File: config.mk
export PLATFORM = ihp-sg13g2
export DESIGN_NAME = wb_port_arbiter
export DESIGN_NICKNAME = d
export VERILOG_FILES = /design/src/rtl/wb_arb_pkg.sv /design/src/rtl/wb_arb_fifo.sv /design/src/rtl/wb_port_arbiter.sv
export SDC_FILE = /design/constraint.sdc
export NUM_CORES = 1
export LEC_CHECK = 0
export ABC_AREA = 1
export ABC_CLOCK_PERIOD_IN_PS = 1300
export BUFFER_PORTS_ARGS = -buffer_cell sg13g2_buf_2
export CELL_PAD_IN_SITES_DETAIL_PLACEMENT = 1
export CELL_PAD_IN_SITES_GLOBAL_PLACEMENT = 1
export CORE_MARGIN = 25
export CORE_UTILIZATION = 40
export CTS_BUF_LIST = sg13g2_buf_2
export DETAILED_ROUTE_END_ITERATION = 10
export GPL_TIMING_DRIVEN = 0
export PLACE_DENSITY_LB_ADDON = 0.2
export SLEW_MARGIN = 10
export SYNTH_ARGS = -nofsm -noshare
export SYNTH_HDL_FRONTEND = slang
export SYNTH_SLANG_ARGS = --single-unit
File: constraint.sdc
create_clock -name clk -period 1.3 [get_ports clk]
set_clock_uncertainty 0.15 [all_clocks]
set_input_delay 0.195 -clock clk [delete_from_list [all_inputs] [get_ports clk]]
set_output_delay 0.195 -clock clk [all_outputs]
set_load 0.05 [all_outputs]
File: src/rtl/wb_arb_pkg.sv
// Shared types for the register-file write-port arbiter.
// Optional feature macro used by the arbiter: WB_ARB_STARVE_EN.
package wb_arb_pkg;

    // Width of a register-file address (x0..x31).
    localparam int REG_ADDR_W = 5;

    // Data width carried by a buffered entry; the arbiter's XLEN defaults to this.
    localparam int WB_XLEN = 32;

    // One buffered long-latency result.
    typedef struct packed {
        logic                  valid;
        logic                  kill;
        logic [REG_ADDR_W-1:0] rd;
        logic [WB_XLEN-1:0]    data;
    } wb_entry_t;

    // Which source owns the write port this cycle.
    typedef enum logic [1:0] {
        SRC_NONE   = 2'd0,
        SRC_CORE   = 2'd1,
        SRC_BUF    = 2'd2,
        SRC_BYPASS = 2'd3
    } wb_src_e;

endpackage

File: src/rtl/wb_arb_fifo.sv
// Two-entry FIFO of long-latency results with an rd-match kill port.
// A kill marks every buffered entry (and a same-cycle push) whose rd matches
// kill_rd; killed entries still pop normally so the caller can drop them.
import wb_arb_pkg::*;

module wb_arb_fifo #(
    parameter int XLEN = WB_XLEN
) (
    input  logic                  clk,
    input  logic                  rst,
    input  logic                  push,
    input  logic [REG_ADDR_W-1:0] push_rd,
    input  logic [XLEN-1:0]       push_data,
    input  logic                  pop,
    input  logic                  kill_en,
    input  logic [REG_ADDR_W-1:0] kill_rd,
    output wb_entry_t             head,
    output logic                  full,
    output logic                  empty
);

    wb_entry_t  r_mem [2];
    logic       r_head;
    logic [1:0] r_count;

    logic w_tail;
    logic w_push_ok;
    logic w_pop_ok;
    logic w_push_kill;

    // Tail slot is the head slot when empty, the other slot when one entry is held.
    assign w_tail      = r_head ^ r_count[0];
    assign w_push_ok   = push && (r_count != 2'd2);
    assign w_pop_ok    = pop && (r_count != 2'd0);
    assign w_push_kill = kill_en && (push_rd == kill_rd);

    assign head  = r_mem[r_head];
    assign full  = (r_count == 2'd2);
    assign empty = (r_count == 2'd0);

    // Storage, pointers and kill marking.
    always_ff @(posedge clk) begin
        if (rst) begin
            r_head  <= 1'b0;
            r_count <= 2'd0;
            for (int i = 0; i < 2; i++) begin
                r_mem[i] <= '0;
            end
        end else begin
            for (int i = 0; i < 2; i++) begin
                if (r_mem[i].valid && kill_en && (r_mem[i].rd == kill_rd)) begin
                    r_mem[i].kill <= 1'b1;
                end
            end
            if (w_pop_ok) begin
                r_mem[r_head].valid <= 1'b0;
                r_head              <= ~r_head;
            end
            // Push never targets the head slot while a pop is in flight:
            // a push needs count<2 and a pop needs count>0, so tail != head then.
            if (w_push_ok) begin
                r_mem[w_tail] <= '{valid: 1'b1, kill: w_push_kill,
                                   rd: push_rd, data: push_data};
            end
            r_count <= r_count + {1'b0, w_push_ok} - {1'b0, w_pop_ok};
        end
    end

endmodule

File: src/rtl/wb_port_arbiter.sv
// Register-file write-port arbiter between the core write-back path and a
// long-latency unit (LU). Core writes always win; LU results either bypass
// straight to the port when it is free or wait in a 2-entry buffer.
// Macro WB_ARB_STARVE_EN enables the starvation counter that stalls the core
// for one cycle to force a buffer drain; without it core_stall is tied low.
//
// LU handshake: a result transfers on a cycle where lu_valid && lu_ready are
// both high; lu_ready depends only on buffer fullness and rst, never on
// lu_valid, and a transferred result is either written that cycle (bypass)
// or enqueued.
import wb_arb_pkg::*;

module wb_port_arbiter #(
    parameter int XLEN       = WB_XLEN,
    parameter int STARVE_MAX = 4
) (
    input  logic                  clk,
    input  logic                  rst,
    input  logic                  core_valid,
    input  logic [REG_ADDR_W-1:0] core_rd,
    input  logic [XLEN-1:0]       core_data,
    input  logic                  lu_valid,
    input  logic [REG_ADDR_W-1:0] lu_rd,
    input  logic [XLEN-1:0]       lu_data,
    output logic                  lu_ready,
    output logic                  core_stall,
    output logic                  rf_we,
    output logic [REG_ADDR_W-1:0] rf_rd,
    output logic [XLEN-1:0]       rf_wdata
);

    wb_entry_t w_head;
    logic      w_full;
    logic      w_empty;
    logic      w_stall;
    logic      w_lu_fire;
    logic      w_pop;
    logic      w_push;
    logic      w_kill_en;
    wb_src_e   w_src;

    assign lu_ready  = !w_full && !rst;
    assign w_lu_fire = lu_valid && lu_ready;

    // Port owner: core (unless stalled), then buffer head, then LU bypass.
    always_comb begin
        w_src = SRC_NONE;
        if (core_valid && !w_stall) begin
            w_src = SRC_CORE;
        end else if (!w_empty) begin
            w_src = SRC_BUF;
        end else if (w_lu_fire) begin
            w_src = SRC_BYPASS;
        end
    end

    assign w_pop     = (w_src == SRC_BUF);
    assign w_push    = w_lu_fire && (w_src != SRC_BYPASS);
    // LU results are always older than the core write-back, so a core write
    // makes any buffered result to the same register dead.
    assign w_kill_en = (w_src == SRC_CORE) && (core_rd != '0);

    wb_arb_fifo #(
        .XLEN (XLEN)
    ) u_fifo (
        .clk       (clk),
        .rst       (rst),
        .push      (w_push),
        .push_rd   (lu_rd),
        .push_data (lu_data),
        .pop       (w_pop),
        .kill_en   (w_kill_en),
        .kill_rd   (core_rd),
        .head      (w_head),
        .full      (w_full),
        .empty     (w_empty)
    );

    // Write-port mux; writes to x0 and killed entries are consumed silently.
    always_comb begin
        rf_we    = 1'b0;
        rf_rd    = '0;
        rf_wdata = '0;
        if (!rst) begin
            case (w_src)
                SRC_CORE: begin
                    rf_we    = (core_rd != '0);
                    rf_rd    = core_rd;
                    rf_wdata = core_data;
                end
                SRC_BUF: begin
                    rf_we    = !w_head.kill && (w_head.rd != '0);
                    rf_rd    = w_head.rd;
                    rf_wdata = w_head.data;
                end
                SRC_BYPASS: begin
                    rf_we    = (lu_rd != '0);
                    rf_rd    = lu_rd;
                    rf_wdata = lu_data;
                end
                default: begin
                    rf_we    = 1'b0;
                    rf_rd    = '0;
                    rf_wdata = '0;
                end
            endcase
        end
    end

`ifdef WB_ARB_STARVE_EN
    localparam int CNT_W = $clog2(STARVE_MAX + 1);

    logic [CNT_W-1:0] r_starve_cnt;
    logic             r_core_stall;
    logic [CNT_W-1:0] w_cnt_inc;

    assign w_cnt_inc = r_starve_cnt + CNT_W'(1);

    // Count core-won cycles while the buffer waits; on reaching the limit,
    // stall the core for exactly the next cycle so the head drains.
    always_ff @(posedge clk) begin
        if (rst) begin
            r_starve_cnt <= '0;
            r_core_stall <= 1'b0;
        end else begin
            r_core_stall <= 1'b0;
            if (w_empty || w_pop) begin
                r_starve_cnt <= '0;
            end else if (w_src == SRC_CORE) begin
                if (w_cnt_inc == CNT_W'(STARVE_MAX)) begin
                    r_starve_cnt <= '0;
                    r_core_stall <= 1'b1;
                end else begin
                    r_starve_cnt <= w_cnt_inc;
                end
            end
        end
    end

    assign w_stall = r_core_stall;
`else
    assign w_stall = 1'b0;
`endif

    assign core_stall = w_stall;

endmodule

==> metrics, run 1 <==
Synth-to-Final Area Change=69.0%; final setup fails=116; max-fanout violation count=1; worst skew pair latency=approximately 0.35 ns; CTS tree=built; Worst VDD drop=5.94 mV; RSZ-0062 raised after global routing=true; Comb pwr share=22.9%; share of cells above drive strength 1=~39%; Pleak=between 400 and 500 nW; worst-margin pin slew=around 0.31 ns; WL final=35400 um; WL Metal4=roughly 2400 um; r2r worst-path depth=15; Cell Int Power=4.49 mW; final worst path period share=139%; n_taps=0; CP most frequent cell=buf_8; Slew HR=87.7%; Tot GR Track Use=between 10% and 20%; Max Cap Violations=0; fin crit period=about 1.8 ns; share of power burned in registers=60.2%; synth warn=1; CTS Buf Count=17; remaining global-route overflow=0; Initial Util=just over 40%; Post-Place Setup Slack=-0.810 ns; Setup crit end kind=output port; critical path peak fanout=6; Die W=a little under 200 um; Worst setup SP type=flop; Inserted Diodes=0; failing checks=max-fanout violations, negative setup slack; die area=approximately 39000 um^2; Via-to-Cell Ratio=around 6.3; fmax=554 MHz; TritonRoute pass-1 iters=4; Max stage delay on crit path=around 0.22 ns; Final nets=1011; Clock transition at path regs=~0.090 ns; vias in the first global route=5954; per-cell routed wire length=~37 um; Post-Syn Area=just under 9000 um^2; final non-filler cell total=approximately 950; Post-Place Cells=approximately 800; post-synthesis cell count=590; area of the core=roughly 21000 um^2; clock power share=16.8%; initial antenna violation count=0; Clock H-tree levels=4; Final Hold Viols=0; crit path cell chain=inv_4 > a21oi_2 > nand2_2 > nor2_2 > buf_8 > buf_16 > buf_1 > buf_8 > nand2_2 > a21oi_2 > buf_8; total vias in the final route=a little under 6000; top_reg_cell synth=dfrbpq_1; post-route ant nets=0; Min-Delay Path Depth=4; # IOs=approximately 120; commonest non-fill, non-tap cell in the layout=buf_2; Slew Viols, Final=0; commonest non-fill, non-tap cells in the layout=107 x buf_2, 94 x nand2_2, 84 x o21ai_1; Hold Path Class=in2reg; CP arrival=1.46 ns; synthesized flop and latch total=82; Die H=just under 200 um; first-pass GRT wire length=48300 um; routability cong.=~0.52; # DRC=0; Avg Synthesized Cell Area=14.7 um^2; maximum buffer depth of the clock tree=2; wl on Metal2=between 15000 and 20000 um; Synth cell types=31; Pwr Density=404 nW/um^2; Initial DRC Count=about 530; Net Sw Frac=roughly 24%; Req. time, crit path=around 0.95 ns; Crit Path Class=reg2out; Slowest-stage cell, CP=dfrbpq_2; fin worst setup slack=-0.504 ns; DP HPWL=about 20000 um; status=complete, but fails checks; WL Metal3=between 10000 and 15000 um; CTS Sinks=about 80; P_sw=between 1 and 1.5 mW; largest net degree at the start of global routing=17; register area share after synthesis=a little under half; Root Driver=buf_2; I/O Buffers=between 100 and 150; cell row count=38
## cell type report
| type | instances | area (um^2) |
|---|---|---|
| buffer | 36 | 913 |
| fill | 1338 | 6370 |
| inverter | 58 | 343 |
| timing repair buffer | 249 | 4150 |
| multi-input combinational | 406 | 4390 |
| sequential | 82 | 4020 |
| clock inverter | 14 | 76.2 |
| tie | 83 | 602 |
| clock buffer | 17 | 154 |
## flip-flops by register name, summed over array words and instances, names as in the netlist, named ones only
signal          flops
u_fifo.r_count      2
u_fifo.r_head       1
u_fifo.r_mem       78
## worst max-delay path, delay by kind of cell (launching register included)
kind                   cells  cell delay [ns]
buffers and inverters      6             0.51
DFF                        1             0.22
and+or+nand+nor            3             0.22
AOI/OAI and AO/OA          2             0.15
## routing by layer
layer   vias to the layer above  GRT usage, %  part of all wire (%)
Metal1                     2647             -                     -
Metal2                     2993          30.0                    55
Metal3                      310          15.4                    38
Metal4                        0         0.943                   6.8
Metal5                        -             0                     0
## synth_stat cells (3+ instances only)
master | instances | area, um^2
buf_1 | 16 | 116
buf_2 | 12 | 109
nor2_1 | 31 | 225
buf_8 | 5 | 118
a221oi_1 | 3 | 43.5
mux2_1 | 32 | 581
xnor2_1 | 9 | 131
buf_4 | 9 | 131
inv_2 | 3 | 21.8
nand2_2 | 4 | 43.5
nor3_1 | 3 | 27.2
nand2_1 | 140 | 1020
a22oi_1 | 35 | 380
dfrbpq_1 | 82 | 4020
a21oi_1 | 42 | 381
inv_1 | 53 | 288
o21ai_1 | 84 | 762
nand3_1 | 10 | 90.7
## power by group through the flow
stage	clock network [mW]	logic, mW	registers [mW]
5_1_grt	1.09	1.42	3.57
3_5_place_dp	0	0.832	3.63
6_report	0.995	1.36	3.57
2_1_floorplan	0	0.541	3.62
4_1_cts	0.908	1.24	3.57
3_3_place_gp	0	0.780	3.63
## path summary, 6_finish.rpt
path | start | endpoint | slack (ns)
worst max-delay path | u_fifo.r_count[0] | rf_wdata[0] | -0.50
worst min-delay path | core_valid | u_fifo.r_count[1] | 0.09
worst max register to register | u_fifo.r_count[0] | u_fifo.r_mem[0][2] | -0.41
worst min register to register | u_fifo.r_mem[0][18] | u_fifo.r_mem[0][18] | 0.15
## through the flow
stage	total power, mW	instance area (um^2)	TNS [ns]	utilization (%)	hold WS [ns]
finish	5.92	14700	-41.06	69.7	0.0862
global route	6.08	14700	-52.12	69.7	0.0529
CTS	5.71	14300	-31.58	68.1	0.0309
detailed placement	4.47	11100	-63.47	52.8	0.131
global placement	4.41	10900	-14.99	51.6	0.125
floorplan	4.16	9840	-7.01	-	0.116
## timing repair
action	4_1_cts	5_1_grt
pin swaps	42	26
setup endpoints to repair	117	119
hold buffers	39	0
setup buffers	53	19
gates cloned	0	0
hold endpoints to repair	78	0
gates resized for setup	282	30
## logic make-up (layout without fill, tap and decap cells)
| logic type | after synthesis | in the layout | share of synthesized area, % |
|---|---|---|---|
| and+or+nand+nor | 198 | 198 | 17.4 |
| AOI/OAI and AO/OA | 165 | 165 | 18.2 |
| muxes | 32 | 32 | 6.70 |
| other | 2 | 83 | 0.167 |
| xor gates and xnor gates | 11 | 11 | 1.84 |
| buffers and inverters | 100 | 374 | 9.29 |
| DFF | 82 | 82 | 46.3 |
No activity file was read; power rests on OpenSTA's default activity.
==> run 2, diff against run 1 <==
--- a/config.mk
+++ b/config.mk
@@ -11,11 +11,11 @@
 export CELL_PAD_IN_SITES_DETAIL_PLACEMENT = 1
 export CELL_PAD_IN_SITES_GLOBAL_PLACEMENT = 1
 export CORE_MARGIN = 25
-export CORE_UTILIZATION = 40
+export CORE_UTILIZATION = 44
 export CTS_BUF_LIST = sg13g2_buf_2
 export DETAILED_ROUTE_END_ITERATION = 10
 export GPL_TIMING_DRIVEN = 0
-export PLACE_DENSITY_LB_ADDON = 0.2
+export PLACE_DENSITY = 0.83
 export SLEW_MARGIN = 10
 export SYNTH_ARGS = -nofsm -noshare
 export SYNTH_HDL_FRONTEND = slang
==> run 2 against run 1 <==
  * The flow now stops in global routing
  * Synthesized cell count unchanged
  * Area after synthesis unchanged
==> metrics, run 2 <==
status=aborted with a tool error; Stop stage=global routing; Run Error=[ERROR DPL-0033] detailed placement checks failed during check placement.; post-synthesis cell count=590 (unchanged); initial antenna violation count=0; register area share after synthesis=46.3% (unchanged); Avg Synthesized Cell Area=14.7 um^2 (unchanged); Post-Place Setup Slack=-0.827 ns (-0.0171 ns); routability cong.=0.511 (-1.9%); critical endpoint after global-route timing repair=rf_wdata[15]; Clock H-tree levels=4 (unchanged); Synth cell types=31 (unchanged); area leader, netlist=dfrbpq_1; cell row count=36 (-5.3%); maximum buffer depth of the clock tree=2 (unchanged); top_reg_cell synth=dfrbpq_1; Synth area leaders=dfrbpq_1 46%, nand2_1 12%, o21ai_1 8.8%, mux2_1 6.7%, a21oi_1 4.4%; # IOs=118 (unchanged); largest net degree at the start of global routing=17; CTS Sinks=82 (unchanged); DP HPWL=19900 um (-2.5%); CTS Buf Count=17 (unchanged); I/O Buffers=111 (unchanged); synth warn=1 (unchanged); synthesized flop and latch total=82 (unchanged); Die W=190 um (-3.5%); Post-Syn Area=8670 um^2 (unchanged); Die H=190 um (-3.5%); Worst-path end type=primary output; cell with the most instances after synthesis=nand2_1; top-area cell type share of the netlist area=46.3% (unchanged); top cells by count, synth=140 x nand2_1, 84 x o21ai_1, 82 x dfrbpq_1; Initial Util=45.6% (+4.4 points); Root Driver=buf_2
run 2: kinds of logic after synthesis:
family	share of synthesized area (%)
flip-flops	46.3
other	0.167
AO/OA/AOI/OAI	18.2
buffers and inverters	9.29
XOR/XNOR	1.84
AND/OR/NAND/NOR	17.4
multiplexers	6.70
run 2: per-stage QoR:
step,hold slack [ns],setup TNS [ns],instances,instance area [um^2]
after detailed placement,0.131,-57.58,818,11100
after global placement,0.125,-13.83,782,10900
after CTS,0.0135,-26.16,937,14400
after floorplan,0.116,-7.01,671,9840
run 2: repair_timing:
action,4_1_cts
resized for setup,274
endpoints found under the hold margin,78
gates cloned,0
pin swaps,48
setup buffers,59
setup endpoints to repair,115
hold buffers,39
==> run 3, diff against run 2 <==
--- a/config.mk
+++ b/config.mk
@@ -8,14 +8,11 @@
 export ABC_AREA = 1
 export ABC_CLOCK_PERIOD_IN_PS = 1300
 export BUFFER_PORTS_ARGS = -buffer_cell sg13g2_buf_2
-export CELL_PAD_IN_SITES_DETAIL_PLACEMENT = 1
-export CELL_PAD_IN_SITES_GLOBAL_PLACEMENT = 1
 export CORE_MARGIN = 25
-export CORE_UTILIZATION = 44
-export CTS_BUF_LIST = sg13g2_buf_2
+export CORE_UTILIZATION = 40
 export DETAILED_ROUTE_END_ITERATION = 10
 export GPL_TIMING_DRIVEN = 0
-export PLACE_DENSITY = 0.83
+export PLACE_DENSITY_LB_ADDON = 0.15
 export SLEW_MARGIN = 10
 export SYNTH_ARGS = -nofsm -noshare
 export SYNTH_HDL_FRONTEND = slang
==> run 3 against run 2 <==
  * The flow now finishes, with violations (max-fanout violations, negative setup slack)
==> metrics, run 3 (synthesis gave the netlist of run 1 again) <==
Pwr Density=507 nW/um^2; remaining global-route overflow=0; Final nets=approximately 1000; WL final=between 20000 and 30000 um; Pleak=between 500 and 600 nW; Tot GR Track Use=between 8 and 9%; worst skew pair latency=roughly 0.3 ns; TritonRoute pass-1 iters=4; failing checks=max-fanout violations, negative setup slack; Inserted Diodes=0; n_taps=0; Max Cap Violations=0; commonest non-fill, non-tap cells in the layout=92 x buf_2, 90 x nand2_2, 84 x o21ai_1; per-cell routed wire length=28.0 um; worst hold slack=0.0368 ns; CTS Sinks=82 (unchanged); worst-margin pin slew=0.295 ns; Slew HR=roughly nine tenths; total vias in the final route=around 5300; Synth-to-Final Area Change=72.5%; die area=between 30000 and 40000 um^2; Die H=197 um (+3.6%); maximum buffer depth of the clock tree=2 (unchanged); fin worst setup slack=-0.423 ns; routability cong.=0.523 (+2.4%); Clock transition at path regs=about 0.030 ns; area of the core=~21000 um^2; I/O Buffers=111 (unchanged); Die W=197 um (+3.6%); CTS tree=built; Initial Util=41.2% (-4.4 points); status=complete, but fails checks; CP arrival=roughly 1.4 ns; setup_tns=-26.89 ns; # IOs=118 (unchanged); Clock H-tree levels=4 (unchanged); Largest register FFs=roughly 80; Worst VDD drop=just over 8 mV; Biggest register=u_fifo.r_mem; fin util=between 70 and 80%; Final Hold Viols=0; initial antenna violation count=0; Post-Place Setup Slack=-0.773 ns (+0.0538 ns); Hold Path Class=in2reg; final worst path period share=133%; vias in the first global route=5477; Crit Path Class=reg2out; Req. time, crit path=about 0.95 ns; final instance area=roughly 15000 um^2; Top Registers=u_fifo.r_mem: 78 flops, u_fifo.r_count: 2 flops, u_fifo.r_head: 1 flops; Worst setup SP type=flop; Root Driver=buf_8; Post-Place Cells=818 (unchanged); first-pass GRT wire length=about 39000 um; max-fanout violation count=1; final non-filler cell total=937; Area after DPL=11100 um^2 (unchanged); cell row count=38 (+5.6%); commonest non-fill, non-tap cell in the layout=buf_2; # DRC=0; share of cells above drive strength 1=38.3%; fmax=roughly 580 MHz; filler cell count=between 800 and 900; Setup crit end kind=output port; critical path peak fanout=8; Min-Delay Path Depth=3; largest net degree at the start of global routing=17; Initial DRC Count=~320; DP HPWL=18700 um (-6.4%); RSZ-0062 raised after global routing=true; Power Total=between 7 and 8 mW; Slew Viols, Final=0; CTS Buf Count=17 (unchanged); r2r worst-path depth=15; post-route ant nets=0; fin crit period=around 1.7 ns; Via-to-Cell Ratio=approximately 5.7; final setup fails=about 120
## run 3: layer usage
layer	global-route usage [%]	part of all wire [%]	routed length, um	up-vias
Metal1	-	-	-	2641
Metal2	23.1	56	14700	2513
Metal3	13.2	41	10700	150
Metal4	0.0909	3.1	812	0
Metal5	0	0	0	-
## run 3: power breakdown
group	total, mW	switching [mW]	internal [mW]
Combinational	1.24	0.587	0.655
Clock	2.73	0.859	1.87
Sequential	3.61	0.0508	3.56
## run 3: final timing paths
kind / start / end / slack, ns
setup / recovery: u_fifo.r_count[0] / rf_wdata[26] / -0.42
hold / removal: lu_rd[1] / u_fifo.r_mem[1][33] / 0.04
setup reg to reg: u_fifo.r_count[0] / u_fifo.r_mem[1][35] / -0.24
hold reg to reg: u_fifo.r_mem[1][22] / u_fifo.r_mem[1][22] / 0.14
## run 3: cell type report
class	count	area [um^2]	area share [%]
multi-input combinational	406	4370	29.2
clock inverter	14	76.2	0.509
sequential	82	4020	26.9
inverter	58	347	2.32
tie	83	602	4.03
timing repair buffer	240	3850	25.7
clock buffer	17	749	5.01
buffer	37	938	6.27
## run 3: worst max-delay path, cell delays in order, from the launching register on
cell	delay [ns]
dfrbpq_2	0.20
inv_4	0.04
a21oi_2	0.08
nand2_2	0.07
nor2_2	0.09
buf_8	0.10
buf_16	0.07
buf_16	0.07
buf_16	0.07
nand2_2	0.05
a21oi_2	0.10
buf_8	0.12
## run 3: what timing repair did
action	4_1_cts	5_1_grt
endpoints found under the setup margin	113	117
pin swaps	33	28
setup buffers	48	10
hold endpoints to repair	72	0
hold buffers	37	0
resized for setup	276	12
==> run 4, diff against run 3 <==
--- a/config.mk
+++ b/config.mk
@@ -8,10 +8,10 @@
 export ABC_AREA = 1
 export ABC_CLOCK_PERIOD_IN_PS = 1300
 export BUFFER_PORTS_ARGS = -buffer_cell sg13g2_buf_2
+export CORE_ASPECT_RATIO = 1.4
 export CORE_MARGIN = 25
-export CORE_UTILIZATION = 40
+export CORE_UTILIZATION = 55
 export DETAILED_ROUTE_END_ITERATION = 10
-export GPL_TIMING_DRIVEN = 0
 export PLACE_DENSITY_LB_ADDON = 0.15
 export SLEW_MARGIN = 10
 export SYNTH_ARGS = -nofsm -noshare
==> run 4 against run 3 <==
  * The run still ends with max-fanout violations, negative setup slack unresolved
  * Non-clock buffer count down 25
  * First-iteration DRC count grew 100%
  * Utilization increased by 19 points
  * Clock power is 2% higher
  * Combinational power down 11%
  * Power shrank 1.2%
  * Via count grew 10%
  * Largest cell class is now multi-input combinational cells
==> metrics, run 4 (synthesis gave the netlist of run 1 again) <==
status=complete, but fails checks; failing checks=max-fanout violations, negative setup slack; commonest non-fill, non-tap cells in the layout=92 x buf_2, 86 x nand2_1, 84 x o21ai_1; cell row count=38 (unchanged); Initial Util=57.2% (+16 points); Biggest register=u_fifo.r_mem; Die W=156 um (-21%); Final Hold Viols=0 (unchanged); Max Cap Violations=0 (unchanged); n_taps=0 (unchanged); Initial DRC Count=650 (+100%); RSZ-0062 raised after global routing=true; Worst setup SP type=flop; fin worst setup slack=-0.426 ns (-0.00314 ns); Top Registers=u_fifo.r_mem: 78 flops, u_fifo.r_count: 2 flops, u_fifo.r_head: 1 flops; area of the core=15200 um^2 (-28%); initial antenna violation count=0 (unchanged); Crit Path Class=reg2out; worst-margin pin slew=0.268 ns (-0.0271 ns); Clock H-tree levels=4 (unchanged); Root Driver=buf_8; final instance area=13700 um^2 (-8.5%); max-fanout violation count=1 (unchanged); fmax=579 MHz (-0.18%); routability cong.=0.548 (+4.7%); post-route ant nets=0 (unchanged); # IOs=118 (unchanged); final worst path period share=133% (+0.24 points); WL Metal3=9630 um (-10%); Inserted Diodes=0 (unchanged); Die H=199 um (+0.68%); Slew HR=89.3% (+1.1 points); Worst VDD drop=7.02 mV (-14%); Synth-to-Final Area Change=57.9%; Pwr Density=547 nW/um^2 (+7.9%); total vias in the final route=5842 (+10%); Tot GR Track Use=11.4% (+2.6 points); commonest non-fill, non-tap cell in the layout=buf_2; critical path peak fanout=8 (unchanged); maximum buffer depth of the clock tree=2 (unchanged); fin crit period=1.73 ns (+0.00314 ns); Area after DPL=11200 um^2 (+0.62%); Setup crit end kind=output port; I/O Buffers=116 (+4.5%); final setup fails=114 (-2.6%); per-cell routed wire length=31.9 um (+14%); wl on Metal2=15300 um (+3.9%); Clock transition at path regs=0.03 ns (about the same); TritonRoute pass-1 iters=5 (+1); setup_tns=-20.21 ns (+6.68 ns); CTS tree=built; DP HPWL=17300 um (-7.5%); Pleak=258 nW (-54%); vias in the first global route=5474 (-0.055%); WL Metal4=4150 um (+410%); Final nets=978 (-2.5%); WL final=29100 um (+11%); largest net degree at the start of global routing=17 (unchanged); die area=31000 um^2 (-20%); worst skew pair latency=0.30 ns (about the same); # DRC=0 (unchanged); CP arrival=1.38 ns (about the same); Req. time, crit path=0.95 ns (about the same); first-pass GRT wire length=39100 um (+0.17%); CTS Buf Count=17 (unchanged); Via-to-Cell Ratio=6.41 (+13%); remaining global-route overflow=0 (unchanged); Slew Viols, Final=0 (unchanged); share of cells above drive strength 1=33.2% (-5.1 points); Hold Path Class=in2reg; CTS Sinks=82 (unchanged); Largest register FFs=78 (unchanged)
-- run 4: changes by cell type in the layout (fill, tap and decap cells not counted), moves of 5 or more --
cell     change
nand2_1     +32
buf_8        -5
nand2_2     -32
buf_4        +9
buf_16      -25
-- run 4: worst paths after layout --
| check | from | end | slack [ns] | cells past startpoint |
|---|---|---|---|---|
| setup / recovery | u_fifo.r_count[1] | rf_rd[4] | -0.43 | 9 |
| setup reg to reg | u_fifo.r_count[1] | u_fifo.r_mem[1][37] | -0.14 | 12 |
| hold reg to reg | u_fifo.r_mem[0][15] | u_fifo.r_mem[0][15] | 0.14 | 2 |
| hold / removal | lu_rd[4] | u_fifo.r_mem[1][36] | 0.05 | 3 |
-- run 4: cell type report --
type	instances	area [um^2]
Tie cell	83	602
Fill cell	399	1480
Clock buffer	17	749
Timing Repair Buffer	252	3630
Inverter	58	356
Clock inverter	14	76.2
Sequential cell	82	4020
Multi-Input combinational cell	406	4250
-- run 4: per-stage QoR --
stage	util, %	total power, mW	hold WS, ns	setup WS [ns]	std cells
CTS	89.2	7.34	0.00780	-0.373	906
floorplan	-	4.16	0.116	-0.141	671
global placement	73.6	4.41	0.126	-0.0921	827
detailed placement	73.7	4.43	0.131	-0.213	829
finish	90.2	7.49	0.0537	-0.426	912
global route	90.2	7.65	0.0513	-0.505	912
-- run 4: metal layers --
metal   global-route usage (%)  part of all wire, %
Metal4                    2.68                   14
Metal3                    13.8                   33
Metal5                       0                 0.10
Metal2                    31.5                   52
-- run 4: critical path, cell delays in order (launching register included) --
cell,delay [ns]
dfrbpq_2,0.20
buf_2,0.08
a21oi_2,0.08
nand2_2,0.07
nor2_2,0.13
buf_8,0.13
buf_1,0.08
a221oi_1,0.11
nor2_2,0.09
buf_8,0.10
-- run 4: power by group --
part | internal, mW | total, mW | switching (mW)
registers | 3.56 | 3.61 | 0.0538
clock network | 1.87 | 2.78 | 0.907
logic | 0.513 | 1.10 | 0.584
total | 5.95 | 7.49 | 1.55
-- run 4: timing repair --
action | 4_1_cts | 5_1_grt
cloned | 0 | 0
setup buffers | 11 | 8
gates resized for setup | 128 | 18
pin swaps | 12 | 11
hold buffers | 36 | 0
setup endpoints to repair | 106 | 116
endpoints found under the hold margin | 72 | 0
